$ cat src/rtl/mem_req_arbiter.sv
// Arbitrates fetch and load/store requests onto a single byte-serial memory controller.
// LS has priority; a starvation counter forces an IF grant after STARVE_LIMIT LS wins.
module mem_req_arbiter #(
  parameter int STARVE_LIMIT = 4,
  parameter int CNT_W        = 3
) (
  input  logic        clk_in,
  input  logic        rst_in,
  input  logic        rdy_in,
  input  logic        clear,
  input  logic        io_buffer_full,
  input  logic        if_req,
  input  logic [31:0] if_addr,
  output logic        if_done,
  output logic [31:0] if_inst,
  output logic        if_is_c,
  input  logic        ls_req,
  input  logic [31:0] ls_addr,
  input  logic [31:0] ls_wdata,
  input  logic [3:0]  ls_type,
  output logic        ls_done,
  output logic [31:0] ls_rdata,
  output logic        mc_if_enable,
  output logic [31:0] mc_inst_addr,
  output logic        mc_ls_enable,
  output logic [31:0] mc_ls_addr,
  output logic [31:0] mc_store_val,
  output logic [3:0]  mc_lsb_type,
  input  logic        mc_if_ready,
  input  logic [31:0] mc_inst,
  input  logic        mc_is_c,
  input  logic        mc_ls_finished,
  input  logic [31:0] mc_load_val,
  output logic        mc_clear,
  output logic [2:0]  state_dbg
);

  // Handshake: a requester raises *_req with stable fields and holds them until it
  // samples *_done high on a rising edge; *_done is a one-cycle pulse and the
  // requester drops *_req on that same edge. Only one transaction is ever in flight.

  typedef enum logic [2:0] {
    IDLE     = 3'd0,
    ISSUE_IF = 3'd1,
    ISSUE_LS = 3'd2,
    BUSY_IF  = 3'd3,
    BUSY_LS  = 3'd4,
    DRAIN    = 3'd5
  } state_t;

  localparam logic [CNT_W-1:0] LIMIT = CNT_W'(STARVE_LIMIT);

  state_t           state_q, state_d;
  logic [CNT_W-1:0] cnt_q, cnt_d;
  logic             lat_if, lat_ls;
  logic             flush;
  logic             is_store;

  assign flush     = rdy_in & clear;
  assign is_store  = mc_lsb_type[3];
  assign state_dbg = state_q;

  always_ff @(posedge clk_in or posedge rst_in) begin
    if (rst_in) begin
      state_q <= IDLE;
      cnt_q   <= '0;
    end else if (rdy_in) begin
      state_q <= state_d;
      cnt_q   <= cnt_d;
    end
  end

  always_ff @(posedge clk_in or posedge rst_in) begin
    if (rst_in) begin
      mc_inst_addr <= '0;
      mc_ls_addr   <= '0;
      mc_store_val <= '0;
      mc_lsb_type  <= 4'b0111;
    end else begin
      if (lat_if) mc_inst_addr <= if_addr;
      if (lat_ls) begin
        mc_ls_addr   <= ls_addr;
        mc_store_val <= ls_wdata;
        mc_lsb_type  <= ls_type;
      end
    end
  end

  always_comb begin
    state_d      = state_q;
    cnt_d        = cnt_q;
    lat_if       = 1'b0;
    lat_ls       = 1'b0;
    mc_if_enable = 1'b0;
    mc_ls_enable = 1'b0;
    mc_clear     = 1'b0;
    if_done      = 1'b0;
    ls_done      = 1'b0;
    case (state_q)
      IDLE: begin
        if (flush) begin
          mc_clear = 1'b1;
          cnt_d    = '0;
        end else if (rdy_in && !io_buffer_full) begin
          if (ls_req && !(if_req && cnt_q == LIMIT)) begin
            lat_ls  = 1'b1;
            state_d = ISSUE_LS;
            if (if_req && cnt_q < LIMIT) cnt_d = cnt_q + 1'b1;
          end else if (if_req) begin
            lat_if  = 1'b1;
            state_d = ISSUE_IF;
            cnt_d   = '0;
          end
        end
      end
      ISSUE_IF: begin
        if (flush) begin
          mc_clear = 1'b1;
          cnt_d    = '0;
          state_d  = IDLE;
        end else if (rdy_in) begin
          mc_if_enable = 1'b1;
          state_d      = BUSY_IF;
        end
      end
      ISSUE_LS: begin
        // A store already selected is always issued; a flush then waits for it in DRAIN.
        if (flush && !is_store) begin
          mc_clear = 1'b1;
          cnt_d    = '0;
          state_d  = IDLE;
        end else if (rdy_in) begin
          mc_ls_enable = 1'b1;
          state_d      = flush ? DRAIN : BUSY_LS;
        end
      end
      BUSY_IF: begin
        if (flush) begin
          mc_clear = 1'b1;
          cnt_d    = '0;
          state_d  = IDLE;
        end else begin
          if_done = mc_if_ready;
          if (rdy_in && mc_if_ready) state_d = IDLE;
        end
      end
      BUSY_LS: begin
        if (flush && !is_store) begin
          mc_clear = 1'b1;
          cnt_d    = '0;
          state_d  = IDLE;
        end else begin
          ls_done = mc_ls_finished;
          if (rdy_in && mc_ls_finished) state_d = IDLE;
          else if (flush)               state_d = DRAIN;
        end
      end
      DRAIN: begin
        ls_done = mc_ls_finished;
        if (rdy_in && mc_ls_finished) state_d = IDLE;
      end
      default: state_d = IDLE;
    endcase
  end

  assign if_inst  = if_done ? mc_inst : '0;
  assign if_is_c  = if_done & mc_is_c;
  assign ls_rdata = ls_done ? mc_load_val : '0;

endmodule
$ cat config.mk
export PLATFORM = asap7
export DESIGN_NAME = mem_req_arbiter
export DESIGN_NICKNAME = d
export VERILOG_FILES = /design/src/rtl/mem_req_arbiter.sv
export SDC_FILE = /design/constraint.sdc
export NUM_CORES = 1
export LEC_CHECK = 0
export BUFFER_PORTS_ARGS = -buffer_cell BUFx3_ASAP7_75t_R
export CAP_MARGIN = 40
export CORE_ASPECT_RATIO = 1.1
export CORE_MARGIN = 1
export CORE_UTILIZATION = 45
export CORNER = BC
export CTS_CLUSTER_SIZE = 16
export DETAILED_ROUTE_END_ITERATION = 8
export PLACE_DENSITY = 0.87
export SETUP_SLACK_MARGIN = 30.0
export SYNTH_ARGS = -nofsm -noshare
export SYNTH_HDL_FRONTEND = slang
export SYNTH_SLANG_ARGS = --single-unit
$ cat constraint.sdc
# times in ps, capacitances in fF
create_clock -name clk_in -period 300 [get_ports clk_in]
set_input_delay 0 -clock clk_in [delete_from_list [all_inputs] [get_ports clk_in]]
set_output_delay 0 -clock clk_in [all_outputs]
set_load 10 [all_outputs]
$ cat asap7_excerpts/config.mk
# Some lines of asap7/config.mk
# A value set with ?= is a default, which the design's own settings replace.
export DONT_USE_CELLS          = *x1p*_ASAP7* *xp*_ASAP7*
export DONT_USE_CELLS          += SDF* ICG*
export IO_PLACER_H             ?= M4
export IO_PLACER_V             ?= M5
export PLACE_DENSITY ?= 0.60
export MIN_ROUTING_LAYER       ?= M2
export MIN_CLK_ROUTING_LAYER   ?= M4
export MAX_ROUTING_LAYER       ?= M7
$ cat asap7_excerpts/tech.lef
# Some lines of asap7/lef/asap7_tech_1x_201209.lef
LAYER M2
  TYPE ROUTING ;
  DIRECTION HORIZONTAL ;
  WIDTH 0.018 ;
  PITCH 0.045 0.036 ;
END M2
LAYER M3
  TYPE ROUTING ;
  DIRECTION VERTICAL ;
  PITCH 0.036 ;
  WIDTH 0.018 ;
END M3
LAYER M4
  TYPE ROUTING ;
  DIRECTION HORIZONTAL ;
  PITCH 0.048 ;
  WIDTH 0.024 ;
END M4
LAYER M5
  TYPE ROUTING ;
  DIRECTION VERTICAL ;
  PITCH 0.048 ;
  WIDTH 0.024 ;
END M5
LAYER M6
  TYPE ROUTING ;
  DIRECTION HORIZONTAL ;
  PITCH 0.064 ;
  WIDTH 0.032 ;
END M6
LAYER M7
  TYPE ROUTING ;
  DIRECTION VERTICAL ;
  PITCH 0.064 ;
  WIDTH 0.032 ;
  TYPE ROUTING ;
  DIRECTION VERTICAL ;
END M7
# Some lines of asap7/lef/asap7sc7p5t_28_R_1x_220121a.lef
SITE asap7sc7p5t
  CLASS CORE ;
  SIZE 0.054 BY 0.270 ;
END asap7sc7p5t
$ cat asap7_excerpts/setRC.tcl
# Some lines of asap7/setRC.tcl
# kohm/um and fF/um, for estimates until the routed wires are extracted.
set_layer_rc -layer M2 -resistance 4.62311E-02 -capacitance 1.84542E-01
set_layer_rc -layer M3 -resistance 3.63251E-02 -capacitance 1.53955E-01
set_layer_rc -layer M4 -resistance 2.03083E-02 -capacitance 1.89434E-01
set_layer_rc -layer M5 -resistance 1.93005E-02 -capacitance 1.71593E-01
set_layer_rc -layer M6 -resistance 1.18619E-02 -capacitance 1.76146E-01
set_layer_rc -layer M7 -resistance 1.25311E-02 -capacitance 1.47030E-01
set_wire_rc -signal -resistance 3.23151E-02 -capacitance 1.73323E-01
set_wire_rc -clock -resistance 5.13971E-02 -capacitance 1.44549E-01
$ cat asap7_excerpts/cells.lib
/* Excerpt of the cell library that the flow read, with its values unchanged. Cells: for some kinds
   of gate, the type with the most total area after synthesis. It also covers part of the worst
   setup path after layout. Delay tables are given for some arcs of that path, cut to the rows and
   columns near its slews and loads. Where several tables fit an arc's edges, the slowest sets its
   delay; tables that set no delay on this path are left out. The other tables are samples, cut to
   their first index points. Units and nominal conditions, the same in each file, are given once.
   Other cells, attributes and tables are omitted. */
/* asap7/lib/NLDM/asap7sc7p5t_AO_RVT_FF_nldm_211120.lib.gz */
library (asap7sc7p5t_AO_RVT_FF_nldm_211120) {
  delay_model : table_lookup;
  capacitive_load_unit (1,ff);
  leakage_power_unit : "1pW";
  time_unit : "1ps";
  voltage_unit : "1V";
  nom_temperature : 0;
  nom_voltage : 0.77;
  operating_conditions (PVT_0P77V_0C) {
    process : 1;
    temperature : 0;
    voltage : 0.77;
  }
  lu_table_template (delay_template_7x7_x1) {
    variable_1 : input_net_transition;
    variable_2 : total_output_net_capacitance;
  }
  cell (AO31x2_ASAP7_75t_R) {
    area : 0.23328;
    pin (Y) {
      direction : output;
      function : "(A1 * A2 * A3) + (B)";
      timing () {
        related_pin : "A3";
        timing_sense : positive_unate;
        timing_type : combinational;
        cell_fall (delay_template_7x7_x1) {
          index_1 ("5, 10, 20");
          index_2 ("1.44, 2.88");
          values ( \
            "14.9524, 17.1917", \
            "16.173, 18.4038", \
            "18.3768, 20.6179" \
          );
        }
      }
    }
    pin (A1) {
      direction : input;
      capacitance : 1.23661;
    }
    pin (A2) {
      direction : input;
      capacitance : 1.15767;
    }
    pin (A3) {
      direction : input;
      capacitance : 1.1476;
    }
    pin (B) {
      direction : input;
      capacitance : 0.995971;
    }
  }
}
/* asap7/lib/NLDM/asap7sc7p5t_INVBUF_RVT_FF_nldm_220122.lib.gz */
library (asap7sc7p5t_INVBUF_RVT_FF_nldm_211120) {
  lu_table_template (delay_template_7x7_x1) {
    variable_1 : input_net_transition;
    variable_2 : total_output_net_capacitance;
  }
  cell (BUFx6f_ASAP7_75t_R) {
    area : 0.1458;
    pin (Y) {
      direction : output;
      function : "A";
      timing () {
        related_pin : "A";
        timing_sense : positive_unate;
        timing_type : combinational;
        cell_fall (delay_template_7x7_x1) {
          index_1 ("40, 80");
          index_2 ("23.04, 46.08, 92.16");
          values ( \
            "30.38, 39.6808, 57.9089", \
            "37.1106, 46.4456, 64.7215" \
          );
        }
      }
    }
    pin (A) {
      direction : input;
      capacitance : 1.33316;
    }
  }
  cell (INVx1_ASAP7_75t_R) {
    area : 0.04374;
    leakage_power () {
      value : 32.6162;
    }
    pin (Y) {
      direction : output;
      function : "!A";
    }
    pin (A) {
      direction : input;
      capacitance : 0.683716;
    }
  }
}
/* asap7/lib/NLDM/asap7sc7p5t_OA_RVT_FF_nldm_211120.lib.gz */
library (asap7sc7p5t_OA_RVT_FF_nldm_211120) {
  lu_table_template (delay_template_7x7_x1) {
    variable_1 : input_net_transition;
    variable_2 : total_output_net_capacitance;
  }
  power_lut_template (power_template_7x7_x1) {
    variable_1 : input_transition_time;
    variable_2 : total_output_net_capacitance;
  }
  cell (OA21x2_ASAP7_75t_R) {
    area : 0.10206;
    leakage_power () {
      value : 118.393;
    }
    pin (Y) {
      direction : output;
      function : "(A1 * B) + (A2 * B)";
      timing () {
        related_pin : "B";
        timing_sense : positive_unate;
        timing_type : combinational;
        when : "(A1 * !A2)";
        cell_rise (delay_template_7x7_x1) {
          index_1 ("10, 20");
          index_2 ("1.44, 2.88, 5.76");
          values ( \
            "17.1387, 19.688, 24.067", \
            "18.9316, 21.4773, 25.8598" \
          );
        }
      }
      internal_power () {
        related_pin : "B";
        when : "(!A1 * A2)";
        rise_power (power_template_7x7_x1) {
          index_1 ("5, 10, 20");
          index_2 ("1.44, 2.88");
          values ( \
            "0.2211, 0.231332", \
            "0.215092, 0.224645", \
            "0.210249, 0.217085" \
          );
        }
      }
    }
    pin (A1) {
      direction : input;
      capacitance : 0.618357;
    }
    pin (A2) {
      direction : input;
      capacitance : 0.64849;
    }
    pin (B) {
      direction : input;
      capacitance : 0.636321;
    }
  }
}
/* asap7/lib/NLDM/asap7sc7p5t_SIMPLE_RVT_FF_nldm_211120.lib.gz */
library (asap7sc7p5t_SIMPLE_RVT_FF_nldm_250407) {
  lu_table_template (delay_template_7x7) {
    variable_1 : input_net_transition;
    variable_2 : total_output_net_capacitance;
  }
  cell (AND2x2_ASAP7_75t_R) {
    area : 0.08748;
    cell_leakage_power : 91.3895;
    leakage_power () {
      value : 91.3895;
    }
    pin (Y) {
      direction : output;
      function : "(A * B)";
      timing () {
        related_pin : "A";
        timing_sense : positive_unate;
        timing_type : combinational;
        cell_fall (delay_template_7x7) {
          index_1 ("20, 40, 80");
          index_2 ("1.44, 2.88, 5.76");
          values ( \
            "19.8157, 22.0731, 25.917", \
            "25.0816, 27.4386, 31.3662", \
            "32.54, 35.0937, 39.1746" \
          );
        }
      }
    }
    pin (A) {
      direction : input;
      capacitance : 0.565527;
    }
    pin (B) {
      direction : input;
      capacitance : 0.577011;
    }
  }
  cell (NAND2x1_ASAP7_75t_R) {
    area : 0.08748;
    cell_leakage_power : 73.0228;
    leakage_power () {
      value : 73.0228;
    }
    pin (Y) {
      direction : output;
      function : "(!A) + (!B)";
      timing () {
        related_pin : "B";
        timing_sense : negative_unate;
        timing_type : combinational;
        cell_rise (delay_template_7x7) {
          index_1 ("20, 40");
          index_2 ("1.44, 2.88");
          values ( \
            "12.84, 17.2648", \
            "16.99, 22.7989" \
          );
        }
      }
    }
    pin (A) {
      direction : input;
      capacitance : 1.07898;
    }
    pin (B) {
      direction : input;
      capacitance : 1.08055;
    }
  }
  cell (OR3x4_ASAP7_75t_R) {
    area : 0.13122;
    pin (Y) {
      direction : output;
      function : "(A) + (B) + (C)";
      timing () {
        related_pin : "B";
        timing_sense : positive_unate;
        timing_type : combinational;
        cell_fall (delay_template_7x7) {
          index_1 ("5, 10");
          index_2 ("23.04, 46.08, 92.16");
          values ( \
            "51.3313, 66.509, 94.4038", \
            "52.4174, 67.5984, 95.4854" \
          );
        }
      }
    }
    pin (A) {
      direction : input;
      capacitance : 0.654447;
    }
    pin (B) {
      direction : input;
      capacitance : 0.61331;
    }
    pin (C) {
      direction : input;
      capacitance : 0.642274;
    }
  }
}
/* asap7/lib/NLDM/asap7sc7p5t_SEQ_RVT_FF_nldm_220123.lib */
library (asap7sc7p5t_SEQ_RVT_FF_nldm_220123) {
  lu_table_template (delay_template_7x7) {
    variable_1 : input_net_transition;
    variable_2 : total_output_net_capacitance;
  }
  power_lut_template (passive_power_template_7x1) {
    variable_1 : input_transition_time;
  }
  cell (DFFASRHQNx1_ASAP7_75t_R) {
    area : 0.37908;
    leakage_power () {
      value : 190.671;
    }
    pin (QN) {
      direction : output;
      function : "IQN";
      timing () {
        related_pin : "CLK";
        timing_sense : non_unate;
        timing_type : rising_edge;
        cell_fall (delay_template_7x7) {
          index_1 ("10, 20, 40, 80");
          index_2 ("2.88, 5.76");
          values ( \
            "48.2945, 57.9249", \
            "51.0991, 60.73", \
            "55.2367, 64.8754", \
            "60.7485, 70.3828" \
          );
        }
      }
    }
    pin (CLK) {
      direction : input;
      capacitance : 0.503152;
      internal_power () {
        when : "(!D * !RESETN * !SETN * !QN)";
        rise_power (passive_power_template_7x1) {
          index_1 ("5, 10");
          values ( \
            "0.3345, 0.32966" \
          );
        }
      }
    }
    pin (D) {
      direction : input;
      capacitance : 0.623429;
    }
    pin (RESETN) {
      direction : input;
      capacitance : 0.802909;
    }
    pin (SETN) {
      direction : input;
      capacitance : 1.16446;
    }
    ff (IQN,IQNN) {
      clear : "!SETN";
      clocked_on : "CLK";
      next_state : "!D";
      preset : "!RESETN";
    }
  }
}
; ---- Cells and area after synthesis, for the excerpt's cell types
[synth_cells_by_type]
columns = cell, n, total_area_um2
row1 = DFFASRHQNx1, 106, 40.182
row2 = OA21x2, 107, 10.920
row3 = NAND2x1, 105, 9.185
row4 = AND2x2, 71, 6.211
row5 = INVx1, 109, 4.768
row6 = BUFx6f, 3, 0.437
row7 = AO31x2, 1, 0.233
row8 = types not in the excerpt (25), 75, 7.363
row9 = all cells, 577, 79.301

; ---- Slew, load and delay along the final worst setup path
; Extracted parasitics: loads include the wires, and delays are computed at the effective capacitance, not at the whole load.
[layout_launch]
path_type = register -> register
launch_clk_at_ps = 50.3
[layout_arcs]
columns = cell, pins, edges, wire_delay_in_ps, input_slew_ps, output_load_fF, arc_delay_ps, t_out_ps
row1 = DFFASRHQNx1, CLK -> QN, rise -> fall, 0.0, 23.3, 3.80, 54.7, 105.0
row2 = AND2x2, A -> Y, fall -> fall, 0.3, 32.4, 1.33, 22.9, 128.1
row3 = AO31x2, A3 -> Y, fall -> fall, 0.1, 7.7, 2.09, 16.6, 144.8
row4 = OR3x4, B -> Y, fall -> fall, 0.1, 8.9, 35.70, 55.6, 200.5
row5 = BUFx6f, A -> Y, fall -> fall, 8.8, 68.2, 28.39, 33.3, 242.6
row6 = NAND2x1, B -> Y, fall -> rise, 7.3, 39.2, 1.51, 17.0, 267.0
row7 = OA21x2, B -> Y, rise -> rise, 0.3, 19.5, 0.74, 17.6, 284.9
row8 = BUFx2, A -> Y, rise -> rise, 0.1, 7.5, 1.15, 13.1, 298.0
[layout_capture]
arrival_ps = 298.2
required_ps = 339.5
setup_slack_ps = 41.3

==> out/metrics.cfg <==
[cells_and_area]
final_cells=1544
final-seq-area_sq_um=40.2
n_fill_cell=601
utilization_pct=85.5
nNetsFinal=1611
multi_input_area_sq_um=31.1
diodes=0
drive_gt1_share_pct=68.5
area_delta_synth_final_pct=86.8

[sta]
max_freq_mhz=3870
final.setup.worst_slack_ps=41.3
hold_viol=0
relSlewSlack_pct=70.0
rsz0062_at_grt=no
setup_viol=0
finalCritPeriodShare_pct=86.2
finalSetupTns_ps=0
slew_viol_final=0
worstMarginPinSlew_ps=95.9
whs_ps=4.83
min_period_ps=259
clock-skew-final_ps=3.16

[power]
p_clk_share_pct=7.4
leakage_nw=97.3
switching_share_pct=48.2
p_sw_w=0.00201
max-vdd-ir-drop_mv=7.96
p_int_w=0.00216
power.density_nw_per_um2=28100
combPwrFrac_pct=65.4
p_seq_share_pct=27.2

[floorplanning]
die_area_sq_um=233
die_h_um=15.9
ios=347
core-area_sq_um=173
rows=51
start_util_pct=45.8
dieWidth_um=14.7

[placement]
dp_hpwl_um=1740
place_ws_ps=69.4
placed_cells=1108
port-buffer-count=346
gp_congestion=0.601

[clock_network]
cts_resized=0
clockBufferDepth=2
cts_tree=built
clock_latency_ps=51
clk_pin_slew_ps=24
h-tree-depth=3
cts_buffers=9
cts_num_sinks=106
cts-root-buf=BUFx4

[worst_setup_path]
crit_start=cnt_q[1]
path_depth=7
critPathArrivalTime_ps=298
critPathKind=flop to flop
cp_top_family=simple AND/OR/NAND/NOR gates
path_buf_inv=2
crit_path_top_delay_cell=OR3x4
r2r_cells=7
reg2reg_from=cnt_q[1]
critical_path.cell_chain=AND2x2 -> AO31x2 -> OR3x4 -> BUFx6f -> NAND2x1 -> OA21x2 -> BUFx2
cpPeakStageDelay_ps=56
critPathMaxFanout=33
startpoint_type=flop
cp-end-kind=flop
critPathRequiredTime_ps=340

[worst_hold_path]
hold_path_class=input port to flop
worstHoldStart=ls_req
min_path_cells=5

[yosys]
synth.top_cell.area_share_pct=50.7
ys_seq_elements=106
synth_area_leaders=DFFASRHQNx1, OA21x2, NAND2x1, AND2x2, INVx1
syn-instance-count=577
yosysWarnings=1
syn_area_sq_um=79.3
async_reset_ff_share_pct=100
synth_area_per_cell_sq_um=0.137
yosysSeqAreaShare_pct=50.7
synth_ff_type=DFFASRHQNx1
yosys.area.top_type=DFFASRHQNx1
synthDistinctLibCells=32

[routing]
via_per_inst=6.12
num_vias=9446
postRouteAntennaNets=0
finalWirelength_um=3390
drt_iter0_markers=216
routedWlPerCell_um=2.19
drc_errors=0
drtPass1Iterations=4

[global_routing]
gr-total-overflow=0
grt_first_pass_wirelength_um=4020
grt_use_total_pct=13.7
grt_pass1_vias=7828
grt_max_degree=60

[flow_run]
maxCapViolations=0

[outcome]
status=finished clean

==> kinds of logic (layout without fill, tap and decap cells) <==
group	after synthesis	after routing	share of synthesized area, %
buffers and inverters	144	904	10.1
AOI/OAI and AO/OA	125	125	16.6
and+or+nand+nor	200	200	22.4
other	1	106	0.0552
DFF	106	106	50.7
xor gates and xnor gates	1	1	0.202
==> tightest hold or removal path, cell delays in order <==
cell	delay [ps]
BUFx3	11
OA31x2	18
AND4x1	15
AND4x1	12
AO21x2	14
==> per-stage QoR <==
stage | power (W) | area [sq um]
final | 0.00417 | 148
after global routing | 0.00423 | 148
after CTS | 0.00389 | 134
after detailed placement | 0.00338 | 115
after global placement | 0.00337 | 115
after floorplan | 0.00280 | 83.9
==> placed cells by master (no fill, tap or decap), types with 5 or more instances in the layout <==
cell type | netlist | routed
AND2x2 | 71 | 71
AND4x1 | 7 | 7
AO21x1 | 6 | 6
BUFx2 | 12 | 414
BUFx3 | 8 | 357
BUFx4 | 0 | 9
BUFx6f | 3 | 5
DFFASRHQNx1 | 106 | 106
INVx1 | 109 | 108
NAND2x1 | 105 | 105
OA21x2 | 107 | 107
TIEHIx1 | 1 | 106
==> power by group through the flow <==
| stage | registers [W] | clock network, W | logic, W |
|---|---|---|---|
| CTS | 0.00111 | 0.000299 | 0.00248 |
| global placement | 0.00113 | 0 | 0.00224 |
| floorplan | 0.00109 | 0 | 0.00172 |
| finish | 0.00113 | 0.000308 | 0.00272 |
| detailed placement | 0.00113 | 0 | 0.00225 |
| global route | 0.00114 | 0.000316 | 0.00277 |
==> synthesized netlist by cell type (2+ instances only) <==
library cell	instances
AND2x2	71
OA211x2	2
INVx1	109
AO21x2	3
OR3x1	3
BUFx6f	3
OR4x1	3
OR2x2	2
BUFx3	8
NAND2x1	105
BUFx4f	9
AND3x1	3
AND4x1	7
NOR2x1	3
AO21x1	6
BUFx2	12
INVx2	2
OA21x2	107
DFFASRHQNx1	106
==> registers in the layout (all words and copies together) (netlist names) <==
| register | count |
|---|---|
| cnt_q | 3 |
| mc_lsb_type | 4 |
| mc_store_val | 32 |
| mc_inst_addr | 32 |
| mc_ls_addr | 32 |
| state_dbg | 3 |
==> routing by layer <==
metal	up-vias	routed length (um)	GRT usage, %
M4	192	512	6.42
M2	4821	913	26.4
M7	-	0	0
M5	0	199	4.60
M1	3368	-	-
M3	1065	1760	29.6
M6	0	0	0
==> final cells by class <==
type | instances | area share [%]
Inverter | 112 | 3.36
Multi-Input combinational cell | 326 | 21.0
Timing Repair Buffer | 776 | 42.0
Sequential cell | 106 | 27.1
Clock inverter | 6 | 0.679
Tie cell | 106 | 3.13
Clock buffer | 10 | 0.738
Tap cell | 102 | 2.01
==> what timing repair did <==
action / in CTS / in global routing
setup endpoints to repair: 0 / 27
setup buffers: 0 / 6
hold buffers: 228 / 186
hold endpoints to repair: 140 / 140
==> path summary, 6_finish.rpt <==
check                                         to  slack, ps
min in group asynchronous        mc_store_val[7]          8
worst max-delay path            mc_store_val[17]         41
worst min register to register  mc_inst_addr[16]         61
worst max register to register  mc_store_val[17]         41
worst min-delay path                    cnt_q[2]          5
max in group asynchronous           state_dbg[0]        212
Power figures use the tool's default switching activity.
